$ cat src/rtl/train_ctrl_pkg.sv
// Shared controller definitions: phase-timer FSM encoding and controller state codes.
package train_ctrl_pkg;

  typedef enum logic [1:0] {
    IDLE = 2'd0,
    LOAD = 2'd1,
    RUN  = 2'd2,
    DONE = 2'd3
  } timer_state_t;

  localparam logic [3:0] CS_RESET    = 4'b0000;
  localparam logic [3:0] CS_PHASE1   = 4'b0010;
  localparam logic [3:0] CS_PHASE0_A = 4'b0011;
  localparam logic [3:0] CS_PHASE0_B = 4'b0100;
  localparam logic [3:0] CS_PHASE0_C = 4'b0101;

endpackage

$ cat src/rtl/tick_gen.sv
// Tick prescaler for phase_timer: counts 0..DIV-1 and flags the wrap cycle.
// Only instantiated when PHASE_TIMER_PRESCALE_EN is defined.
module tick_gen #(
  parameter int DIV = 50000
) (
  input  logic clk,
  input  logic rst_n,
  input  logic clear,
  output logic tick
);

  localparam int CW = (DIV > 1) ? $clog2(DIV) : 1;

  logic [CW-1:0] count_r;

  assign tick = (count_r == CW'(DIV - 1));

  // Prescale counter, restarted whenever a new duration is being loaded.
  always_ff @(posedge clk or negedge rst_n) begin
    if (!rst_n) begin
      count_r <= '0;
    end else if (clear || tick) begin
      count_r <= '0;
    end else begin
      count_r <= count_r + CW'(1);
    end
  end

endmodule

$ cat src/rtl/phase_timer.sv
// Phase duration timer: reloads on every controller state change and pulses expired at the end.
// Optional build macro PHASE_TIMER_PRESCALE_EN inserts a tick_gen prescaler of PRESCALE_DIV clocks.
module phase_timer
  import train_ctrl_pkg::*;
#(
  parameter int WIDTH        = 19,
  parameter int STATE_W      = 4,
  parameter int PRESCALE_DIV = 50000
) (
  input  logic               clk,
  input  logic               rst_n,
  input  logic [WIDTH-1:0]   tout,
  input  logic [STATE_W-1:0] present_state,
  output logic               busy,
  output logic               expired,
  output logic [WIDTH-1:0]   remaining
);

  timer_state_t       fsm_r;
  timer_state_t       next_s;
  logic [STATE_W-1:0] state_q;
  logic [WIDTH-1:0]   remaining_r;
  logic [WIDTH-1:0]   remaining_nxt_s;
  logic               busy_r;
  logic               expired_r;
  logic               change_s;
  logic               tick_s;

  assign change_s = (present_state != state_q);

`ifdef PHASE_TIMER_PRESCALE_EN
  tick_gen #(
    .DIV (PRESCALE_DIV)
  ) u_tick_gen (
    .clk   (clk),
    .rst_n (rst_n),
    .clear (fsm_r == LOAD),
    .tick  (tick_s)
  );
`else
  // PRESCALE_DIV has no effect in this build; every clock is a tick.
  assign tick_s = (PRESCALE_DIV >= 0) || 1'b1;
`endif

  // Next-state selection; a controller state change preempts everything.
  always_comb begin
    next_s = fsm_r;
    if (change_s) begin
      next_s = LOAD;
    end else begin
      case (fsm_r)
        IDLE: next_s = IDLE;
        LOAD: begin
          if (tout == '0) next_s = DONE;
          else            next_s = RUN;
        end
        RUN: begin
          if (tick_s && (remaining_r == WIDTH'(1))) next_s = DONE;
          else                                      next_s = RUN;
        end
        DONE:    next_s = IDLE;
        default: next_s = IDLE;
      endcase
    end
  end

  // Counter update: capture in LOAD, count down in RUN unless preempted, otherwise hold.
  always_comb begin
    remaining_nxt_s = remaining_r;
    case (fsm_r)
      LOAD: remaining_nxt_s = tout;
      RUN: begin
        if (tick_s && !change_s && (remaining_r != '0)) remaining_nxt_s = remaining_r - WIDTH'(1);
        else                                            remaining_nxt_s = remaining_r;
      end
      default: remaining_nxt_s = remaining_r;
    endcase
  end

  // State, counter and output registers; busy/expired track the state being entered.
  always_ff @(posedge clk or negedge rst_n) begin
    if (!rst_n) begin
      fsm_r       <= IDLE;
      state_q     <= '0;
      remaining_r <= '0;
      busy_r      <= 1'b0;
      expired_r   <= 1'b0;
    end else begin
      fsm_r       <= next_s;
      state_q     <= present_state;
      remaining_r <= remaining_nxt_s;
      busy_r      <= (next_s == LOAD) || (next_s == RUN);
      expired_r   <= (next_s == DONE);
    end
  end

  assign busy      = busy_r;
  assign expired   = expired_r;
  assign remaining = remaining_r;

endmodule
$ cat config.mk
export PLATFORM = asap7
export DESIGN_NAME = phase_timer
export DESIGN_NICKNAME = d
export VERILOG_FILES = /design/src/rtl/train_ctrl_pkg.sv /design/src/rtl/tick_gen.sv /design/src/rtl/phase_timer.sv
export SDC_FILE = /design/constraint.sdc
export NUM_CORES = 1
export LEC_CHECK = 0
export ABC_AREA = 1
export BUFFER_PORTS_ARGS = -buffer_cell BUFx2_ASAP7_75t_R
export CAP_MARGIN = 20
export CORE_MARGIN = 1
export CORE_UTILIZATION = 33
export CORNER = BC
export DETAILED_ROUTE_END_ITERATION = 10
export PLACE_DENSITY = 0.53
export SKIP_LAST_GASP = 1
export SYNTH_ARGS = -nofsm -noshare
export SYNTH_HDL_FRONTEND = slang
export SYNTH_HIERARCHICAL = 1
export SYNTH_MINIMUM_KEEP_SIZE = 0
export SYNTH_SLANG_ARGS = --single-unit
$ cat constraint.sdc
# times in ps, capacitances in fF
create_clock -name clk -period 300 [get_ports clk]
set_clock_uncertainty 15 [all_clocks]
set_input_delay 90 -clock clk [delete_from_list [all_inputs] [get_ports clk]]
set_output_delay 90 -clock clk [all_outputs]
set_load 1 [all_outputs]
# Word level (Yosys, flattened, before mapping)
# Cells that the tools add are included.
# classes
n_addsub	1
n_eq_ne	9
n_mux	6
n_reduce_logical	9
# op_table
operator	n
$pmux 19 s2	1
$eq 19x1->1 const B	1
$logic_not 19->1	1
$mux 19	1
$reduce_bool 19->1	1
$sub 19x1->19 const B	1
$eq 2x2->1 const B	4
$pmux 2 s3	1
$eq 2x1->1 const B	2
$ne 4x4->1	1
$logic_not 2->1	1
$mux 1	2
$mux 2	1
$ne 2x2->1 const B	1
$reduce_and 2->1	1
$reduce_bool 2->1	1
$reduce_or 2->1	1
$logic_and 1x1->1	1
$logic_not 1->1	1
$logic_or 1x1->1	1
# word_totals
regBits	27
in_bits	25
out_inout_bits	21
elab_cells	30

# Depth between registers and ports, before layout
# Gate-level depths: netlist of the first run.
# depth
depth_word	6
mapped_depth	11
depth_no_buf	9

# Worst setup path before layout of the first run
# OpenSTA, ideal clock, no wires.
# synth_timing
path_kind	input port to flip-flop
from	in present_state[2]
to	reg remaining_r[17] (netlist: remaining[17])
setup_ps	15.1
arrival_ps	232.0
required_time_ps	269.9
path_slack_ps	37.9
stages	9
n_path_buf	1
path_cell_list	XOR2x2 > NAND2x1 > NOR2x1 > NAND2x2 > INVx5 > AOI21x1 > BUFx12f > NAND2x2 > OAI21x1
# synth_between
elab_chain_len	5
# synth_lines
item	line_no	text
from (decl)	phase_timer.sv:13	input logic [STATE_W-1:0] present_state,
$ne 4x4->1	phase_timer.sv:29	assign change_s = (present_state != state_q);
$logic_not 1->1	phase_timer.sv:73	if (tick_s && !change_s && (remaining_r != '0)) remaining_nxt_s = remaining_r - WIDTH'(1);
$logic_and 1x1->1	phase_timer.sv:73	
$ne 2x2->1 (no line)	n/a	
$reduce_and 2->1 (no line)	n/a	
to (signal assigned)	phase_timer.sv:91	remaining_r <= remaining_nxt_s;
to (decl)	phase_timer.sv:22	logic [WIDTH-1:0] remaining_r;
# No other way between the ends.
# A chain may end at the register's enable or synchronous reset.

# Worst setup path after layout of the first run
# layout_timing
from	reg fsm_r[0]
to	reg remaining_r[4] (netlist: remaining[4])
# layout_between
elab_chain_len	3
elab_cells_between_ends	6
classes_between	eq/ne: 3; mux: 1; reduce/logical: 2
# layout_lines
item	line_no	text
from (decl)	phase_timer.sv:19	timer_state_t fsm_r;
from (signal assigned)	phase_timer.sv:89	fsm_r <= next_s;
$eq 2x2->1 or $eq 2x1->1 (tied branches)	phase_timer.sv:70	case (fsm_r)
$ne 2x2->1 (no line) or $reduce_bool 2->1 (tied branches)	n/a	
$reduce_and 2->1 (no line)	n/a	
# Several ways; a longest one is shown, not always the timed one.

==> impl_metrics.yaml, run 1 <==
sta:
  finalCritPeriodShare_pct: 85.66
  maxSlewHeadroom_pct: 70.94
  timing.hold.ws_ps: 27.75
  hold_viol: 0
  fin_setup_tns_ps: 0
  rsz0062_at_grt: "no"
  timing.fmax_ghz: 3.891
  tightest_slew_ps: 93.00
  drv_slew: 0
  finalSetupViolations: 0
  period_needed_ps: 257.0
drt:
  antenna_left: 0
  route.detailed.drc: 0
  drtIter0Drc: 35
  viasPerCell: 5.730
  routedWlPerCell_um: 1.664
  dr.pass1.iters: 2
  dr_total_vias: 2097
  wirelength_um: 609
cells_and_area:
  seqCellArea_um2: 10.24
  area_delta_synth_final_pct: 22.23
  n_antenna_cell: 0
  fin_nets: 324
  fin_area_um2: 36.39
  multi_input_area_um2: 17.03
  fill_cells: 486
  drive_gt1_share_pct: 32.89
clock_network:
  path_clk_slew_ps: 37
  htreeDepth: 1
  cts_buffers: 3
  cts_tree: "built"
  root_buffer: "BUFx2"
  clkLatencyLatePin_ps: 40
  ctsResizeCount: 0
  cts_buffer_depth: 2
  postCtsSetupRepairBufs: 0
  ctsHoldBuffers: 0
  clock-sinks: 27
global_routing:
  grt_pass1_vias: 2098
  grt-ovfl-total: 0
  grt_pass1_wl_um: 996
  grt_usage_pct: 5.801
  grt_max_degree: 28
logic_synthesis:
  ys_seq_area_share_pct: 34.38
  synthCells: 225
  synth_most_common_cell: "INVx1"
  avgSynthCellArea_um2: 0.1323
  synth-seq-cells: 27
  async_flop_share_pct: 100.0
  ys.flop_type: "DFFASRHQNx1"
  syn_area_um2: 29.77
  netlist_top_cells_count: "INVx1 (29), DFFASRHQNx1 (27), NAND2x1 (25)"
  yosys.area.top_type_share_pct: 34.38
  yosys.cell_types.count: 28
  ys_warn_count: 32
  yosysTopAreaCell: "DFFASRHQNx1"
  synth_area_leaders: "DFFASRHQNx1 (34%), OAI21x1 (8.6%), NAND2x1 (7.3%), NOR2x1 (5.6%), AOI21x1 (5.5%)"
placement:
  port_buffers: 45
  place_congestion: 0.5112
  dp.final_hpwl_um: 476.9
  placed_cell_area_um2: 35.94
power:
  seqPwrFrac_pct: 41.2
  p_int_uw: 217.3
  clkPwrFrac_pct: 22.8
  p_leak_uw: 0.01851
  power.density_nw_per_um2: 9698
  p_sw_share_pct: 38.42
  p_total_uw: 352.9
  p_comb_share_pct: 36.1
  p_sw_uw: 135.6
  ir_worst_vdd_mv: 3.117
run:
  drv_cap: 0
status:
  status: "complete, no violations"
critical_path:
  path_class: "reg -> reg"
  crit_fanout: 16
  worstSetupStartpointType: "register"
  critPathArrivalTime_ps: 267
  end_kind: "register"
  worstPathRequired_ps: 310
floorplan:
  die_h_um: 11.50
  design.die.area_um2: 132.2
  die_x_um: 11.50
  ioPinCount: 46
  rows: 34
  start_util_pct: 34.32
  core-area_um2: 86.75
worst_hold_path:
  hold_class: "reg -> reg"
-- path summary, 6_finish.rpt --
kind / slack [ps] / endpoint / start / cells past startpoint
hold reg to reg: 28 / remaining[7] / remaining[7] / 1
max in group asynchronous: 203 / remaining[7] / rst_n / 1
setup / recovery: 43 / remaining[4] / fsm_r[0] / 9
hold / removal: 28 / remaining[7] / remaining[7] / 1
setup reg to reg: 43 / remaining[4] / fsm_r[0] / 9
min in group asynchronous: 46 / state_q[0] / rst_n / 1
-- through the flow --
step	util [%]	std cells	worst slack [ps]
6_report	41.95	366	43.02
3_5_place_dp	41.43	362	19.68
3_3_place_gp	41.43	362	22.34
2_1_floorplan	-	251	37.92
5_1_grt	41.95	366	36.73
4_1_cts	41.95	366	44.75
-- state kept, by name, summed over array words and instances (netlist names) --
| name | count |
|---|---|
| expired | 1 |
| busy | 1 |
| state_q | 4 |
| remaining | 19 |
| fsm_r | 2 |
-- critical path, stage by stage, from the launching register on --
cell and delay [ps]:
DFFASRHQNx1 75, INVx2 13, NOR2x2 12, INVx4 15
NAND2x1 18, NAND2x2 13, OAI21x1 27, BUFx6f 26
NOR2x1 11, AOI21x1 10
-- cell families after synthesis --
kind of cell	synth area share, %
buffers and inverters	8.276
and+or+nand+nor	31.00
DFF	34.38
other	0.1469
xor gates and xnor gates	4.848
AOI/OAI and AO/OA	21.35
-- power by group through the flow --
stage	combinational (µW)	sequential (µW)	clock [µW]
global placement	128	149	0
finish	127	145	80.4
CTS	129	145	81.8
detailed placement	128	149	0
floorplan	97.7	146	0
global route	135	147	84.9
-- routing by layer --
| layer | track usage (%) | vias up | wire (µm) |
|---|---|---|---|
| M1 | - | 835 | - |
| M2 | 13.20 | 1159 | 250 |
| M3 | 11.52 | 75 | 293 |
| M4 | 1.733 | 28 | 35 |
| M5 | 1.917 | 0 | 29 |
| M6 | 0 | 0 | 0 |
| M7 | 0 | - | 0 |
-- cell type report --
cell class | count | share of cell area (%)
Inverter | 36 | 4.848
Timing Repair Buffer | 49 | 10.30
Tap cell | 68 | 5.449
Sequential cell | 27 | 28.13
Tie cell | 27 | 3.245
Clock buffer | 4 | 1.242
Multi-Input combinational cell | 155 | 46.79
-- cell usage in the layout (no fill, tap or decap), drive strengths merged --
cell type,Yosys,routed
AOI21,14,14
BUF,6,53
TIEHI,1,27
NAND2,36,36
DFFASRHQN,27,27
AO21,17,17
NOR3,3,3
AND3,2,2
XOR2,8,8
AO22,2,2
OAI21,22,22
AND2,10,10
OR3,1,1
OA21,4,4
AND4,1,1
XNOR2,1,1
INV,36,36
NAND3,6,6
NOR2,23,23
OR4,5,5
No activity file was read; power rests on OpenSTA's default activity.
==> run 2: changes to the inputs <==
Settings changed: ABC_AREA 1 to default, PLACE_DENSITY 0.53 to 0.54.
==> run 2 against run 1 <==
Via count up 4.2%. Cell count down 9.6%. Sequential power up 3%. Sequential cell count unchanged. Die area down 10%. Hold slack better by 1.9 ps. Critical path depth down 3.
==> impl_metrics.yaml, run 2 <==
power:
  p_int_uw: 210.4
  p_sw_uw: 115.0
  p_sw_share_pct: 35.33
  ir_worst_vdd_mv: 2.124
  p_comb_share_pct: 29.8
  power.density_nw_per_um2: 10100
  clkPwrFrac_pct: 24.3
  p_leak_uw: 0.01528
  seqPwrFrac_pct: 45.9
logic_synthesis:
  netlist_top_cells_count: "INVx1 (38), DFFASRHQNx1 (27), AO21x1 (18)"
  yosysTopAreaCell: "DFFASRHQNx1"
  ys_seq_area_share_pct: 39.09
  async_flop_share_pct: 100.0
  synth-seq-cells: 27
  synth_area_leaders: "DFFASRHQNx1 (39%), INVx1 (6.3%), AO21x1 (6.0%), AND3x1 (5.0%), AOI22x1 (4.5%)"
  syn_area_um2: 26.19
  ys.flop_type: "DFFASRHQNx1"
  yosys.cell_types.count: 33
  yosys.area.top_type_share_pct: 39.09
  ys_warn_count: 32
  avgSynthCellArea_um2: 0.1329
  synth_most_common_cell: "INVx1"
  synthCells: 197
cells_and_area:
  final_common_cell: "BUFx2"
  most-common-layout-cells: "BUFx2 (48), INVx1 (38), DFFASRHQNx1 (27), TIEHIx1 (27), AO21x1 (18)"
  area_delta_synth_final_pct: 22.99
  fin_nets: 293
  n_antenna_cell: 0
  largest_reg_flops: 19
  fin_area_um2: 32.21
  drive_gt1_share_pct: 27.72
floorplan:
  design.die.area_um2: 119.0
  start_util_pct: 34.22
  die_x_um: 10.91
  core-area_um2: 76.52
  die_h_um: 10.91
  rows: 32
  ioPinCount: 46
global_routing:
  grt_pass1_vias: 2063
  grt-ovfl-total: 0
  grt_max_degree: 28
  grt_pass1_wl_um: 1018
  grt_usage_pct: 6.566
drt:
  viasPerCell: 6.601
  route.detailed.drc: 0
  wirelength_um: 631
  routedWlPerCell_um: 1.906
  dr.pass1.iters: 3
  antenna_left: 0
  dr_total_vias: 2185
  drtIter0Drc: 94
critical_path:
  crit_slowest_cell: "DFFASRHQNx1"
  end_kind: "register"
  crit_fanout: 11
  path_buf_inv: 1
  critPathArrivalTime_ps: 264
  worstSetupStartpointType: "register"
  slowest_delay_ps: 63
  cp_top_family: "simple AND/OR/NAND/NOR gates"
  path_cells: "AND4x2, AND5x2, OR3x2, NAND2x2, BUFx3, AOI22x1"
  reg2reg_depth: 6
  cp_num_cells: 6
  path_class: "reg -> reg"
  worstPathRequired_ps: 313
clock_network:
  clkLatencyLatePin_ps: 39
  path_clk_slew_ps: 34
  postCtsSetupRepairBufs: 0
  clock-sinks: 27
  cts_buffers: 3
  ctsHoldBuffers: 0
  root_buffer: "BUFx2"
  htreeDepth: 1
  cts_buffer_depth: 2
  cts_tree: "built"
  ctsResizeCount: 0
placement:
  port_buffers: 45
  placed_cell_area_um2: 31.76
  place_congestion: 0.5437
  dp.final_hpwl_um: 472.4
worst_hold_path:
  hold_class: "reg -> reg"
  hold_depth: 1
sta:
  rsz0062_at_grt: "no"
  finalCritPeriodShare_pct: 83.78
  timing.fmax_ghz: 3.979
  maxSlewHeadroom_pct: 71.03
  period_needed_ps: 251.3
  drv_slew: 0
  finalSetupViolations: 0
  hold_viol: 0
  tightest_slew_ps: 92.69
  fin_setup_tns_ps: 0
status:
  status: "complete, no violations"
run:
  drv_cap: 0
## run 2: cell types whose count changed in the layout (fill, tap and decap cells not counted), moves of 8 or more
cell and delta:
OAI21x1 -16, NOR2x1 -15, AND2x2 -8, NAND2x1 -13, XOR2x2 -8, AND3x1 +13
AOI22x1 +8, INVx1 +9, NAND2x2 -10
## run 2: final cells by class
cell class	instances	area, µm²
well taps	64	1.866
multi-input cells	121	13.09
inverters	38	1.662
fillers	440	44.31
tie cells	27	1.181
flip-flops and latches	27	10.24
clock buffers	4	0.4520
repair buffers	50	3.718
## run 2: cells by family after synthesis
kind of cell | share of synthesized area (%)
XOR/XNOR | 2.450
flip-flops | 39.09
AO/OA/AOI/OAI | 25.22
other | 0.1670
AND/OR/NAND/NOR | 22.33
buffers and inverters | 10.75
## run 2: path summary, 6_finish.rpt
path	start	to	slack, ps
min reg2reg	remaining[3]	remaining[3]	30
max reg2reg	remaining[4]	remaining[4]	49
max	remaining[4]	remaining[4]	49
min in group asynchronous	rst_n	remaining[16]	45
max in group asynchronous	rst_n	remaining[7]	203
min	remaining[3]	remaining[3]	30
## run 2: stage by stage
stage | utilization (%) | instances | total power, µW | setup WS, ps | hold WS (ps)
finish | 42.09 | 331 | 325.4 | 48.67 | 29.63
global route | 42.09 | 331 | 338.1 | 40.49 | 28.63
CTS | 42.09 | 331 | 328.1 | 50.08 | 29.33
detailed placement | 41.50 | 327 | 250.0 | 24.35 | 29.03
global placement | 41.50 | 327 | 249.9 | 27.22 | 28.60
floorplan | - | 223 | 221.7 | 40.48 | 26.63
## run 2: per-layer routing
metal | global-route usage, % | up-vias | wire length [µm]
M2 | 15.84 | 1222 | 265
M7 | 0 | - | 0
M5 | 2.222 | 0 | 23
M3 | 12.49 | 128 | 295
M6 | 0 | 0 | 0
M1 | - | 808 | -
M4 | 1.438 | 27 | 46
## run 2: worst reg2reg max path, delay by kind of cell, from the launching register on
family                 cells  stage delay (ps)
buffers and inverters      1               27
AO/OA/AOI/OAI              1               13
flip-flops                 1               63
AND/OR/NAND/NOR            4              123
## run 2: power groups by stage
stage | sequential [µW] | combinational, µW | clock, µW
after floorplan | 146 | 75.7 | 0
after global routing | 151 | 103 | 84.2
after global placement | 153 | 97.4 | 0
after CTS | 149 | 97.9 | 80.9
after detailed placement | 153 | 97.5 | 0
final | 149 | 97.0 | 79.2
==> run 3: changes to the inputs <==
Settings changed: PLACE_DENSITY 0.54 to 0.55.
Clock period 300 ps to 210 ps, I/O delays scaled along.
==> run 3 against run 2 <==
The run now ends with negative setup slack unresolved. Final area rose by 17%. First-iteration DRC count fell by 52%. Sequential cell count did not move. Non-clock buffer count rose by 52.
==> impl_metrics.yaml, run 3 (synthesis gave the netlist of run 2 again) <==
drt:
  drtIter0Drc: 45
  route.detailed.drc: 0
  viasPerCell: 6.275
  dr.pass1.iters: 4
  m4_wirelength_um: 72
  route.m3.wl_um: 339
  routedWlPerCell_um: 1.847
  dr_total_vias: 2416
  top_layer: "M5"
  wirelength_um: 711
  antenna_left: 0
  wirelength_m2_um: 272
clock_network:
  cts_tree: "built"
  cts_buffers: 3
  root_buffer: "BUFx2"
  htreeDepth: 1
  cts_buffer_depth: 2
  clock-sinks: 27
  clkLatencyLatePin_ps: 39
  path_clk_slew_ps: 33
global_routing:
  grt_usage_pct: 7.358
  grt_pass1_vias: 2278
  grt_max_degree: 28
  grt-ovfl-total: 0
  grt_pass1_wl_um: 1119
critical_path:
  rr_endpoint: "remaining[6]"
  reg2reg_depth: 6
  worstSetupStartpointType: "register"
  worstPathRequired_ps: 233
  cp_top_family: "simple AND/OR/NAND/NOR gates"
  end_kind: "register"
  r2r_start: "state_q[1]"
  r2r_slack_ps: -0.8
  slowest_delay_ps: 46
  crit_slowest_cell: "DFFASRHQNx1"
  critPathArrivalTime_ps: 234
  crit_fanout: 4
  path_cells: "XNOR2x2, OR4x2, OR3x2, BUFx3, AO32x1, AO21x1"
  cp-startpoint: "state_q[1]"
  path_buf_inv: 1
  path_class: "reg -> reg"
cells_and_area:
  fill_cells: 471
  seqCellArea_um2: 10.24
  fin_nets: 347
  drive_gt1_share_pct: 44.24
  n_antenna_cell: 0
  most-common-layout-cells: "BUFx3 (53), BUFx2 (49), INVx1 (27), DFFASRHQNx1 (27), TIEHIx1 (27)"
  final_common_cell: "BUFx3"
  largest_reg_flops: 19
  area_delta_synth_final_pct: 43.43
  fin_area_um2: 37.56
  fin_cells: 385
  multi_input_area_um2: 13.66
sta:
  rsz0062_at_grt: "yes"
  hold_viol: 0
  fin_setup_tns_ps: -1.622
  finalCritPeriodShare_pct: 100.4
  timing.hold.ws_ps: 5.927
  timing.final.ws_setup_ps: -0.7654
  finalSetupViolations: 3
  tightest_slew_ps: 92.06
  period_needed_ps: 210.8
  maxSlewHeadroom_pct: 71.23
  drv_slew: 0
  timing.fmax_ghz: 4.745
run:
  drv_cap: 0
placement:
  place_congestion: 0.5287
  dp.final_hpwl_um: 529.9
  placed_cell_area_um2: 34.73
  dp_slack_ps: -29.28
  port_buffers: 45
  dpl.cell_count: 361
floorplan:
  die_x_um: 10.91
  ioPinCount: 46
  design.die.area_um2: 119.0
  die_h_um: 10.91
  core-area_um2: 76.52
  start_util_pct: 34.22
  rows: 32
status:
  status: "complete, but fails checks"
  violations: "negative setup slack"
worst_hold_path:
  min_from: "present_state[1]"
  hold_depth: 1
  whs_endpoint: "state_q[1]"
  hold_class: "in -> reg"
power:
  power.density_nw_per_um2: 13520
  p_leak_uw: 0.02024
  ir_worst_vdd_mv: 3.214
## run 3: changes by cell type in the layout (fill, tap and decap cells not counted), sizes merged
| cell | delta |
|---|---|
| NAND2 | +1 |
| OA31 | +1 |
| BUF | +52 |
## run 3: power by group
part           total [µW]  switching (µW)  internal, µW
sequential            197            13.4           183
clock                85.7            60.0          25.7
combinational         226             109           117
total                 508             182           326
## run 3: worst max path at each step
| stage | endpoint | cells past startpoint | slack [ps] |
|---|---|---|---|
| 3_3_place_gp | fsm_r[0] | 6 | -28 |
| 2_1_floorplan | remaining[10] | 6 | -21 |
| 4_1_cts | remaining[9] | 6 | -4 |
| 6_report | remaining[6] | 6 | -0.8 |
| 3_5_place_dp | remaining[10] | 6 | -29 |
| 5_1_grt | remaining[18] | 6 | -5 |
## run 3: metrics by stage
stage | total power (µW) | util, %
after floorplan | 316.6 | -
after global placement | 392.1 | 45.39
after detailed placement | 392.2 | 45.39
after CTS | 492.1 | 47.60
after global routing | 526.6 | 49.09
final | 507.9 | 49.09
## run 3: cell type report
type | instances | share of cell area, %
Sequential cell | 27 | 27.25
Tap cell | 64 | 4.969
Timing Repair Buffer | 102 | 22.63
Inverter | 38 | 4.852
Tie cell | 27 | 3.144
Clock buffer | 4 | 0.7764
Multi-Input combinational cell | 123 | 36.37
## run 3: routing by layer
metal	GRT usage, %	vias to the layer above
M7	0	-
M6	0	0
M5	2.431	0
M4	1.705	31
M3	14.64	185
M2	16.96	1280
M1	-	920
## run 3: timing repair
action                                  CTS  global route
setup buffers                            10             8
cloned                                    1             1
resized for setup                         5            15
pin swaps                                 4            19
endpoints found under the setup margin   21            33
hold buffers                              0             0
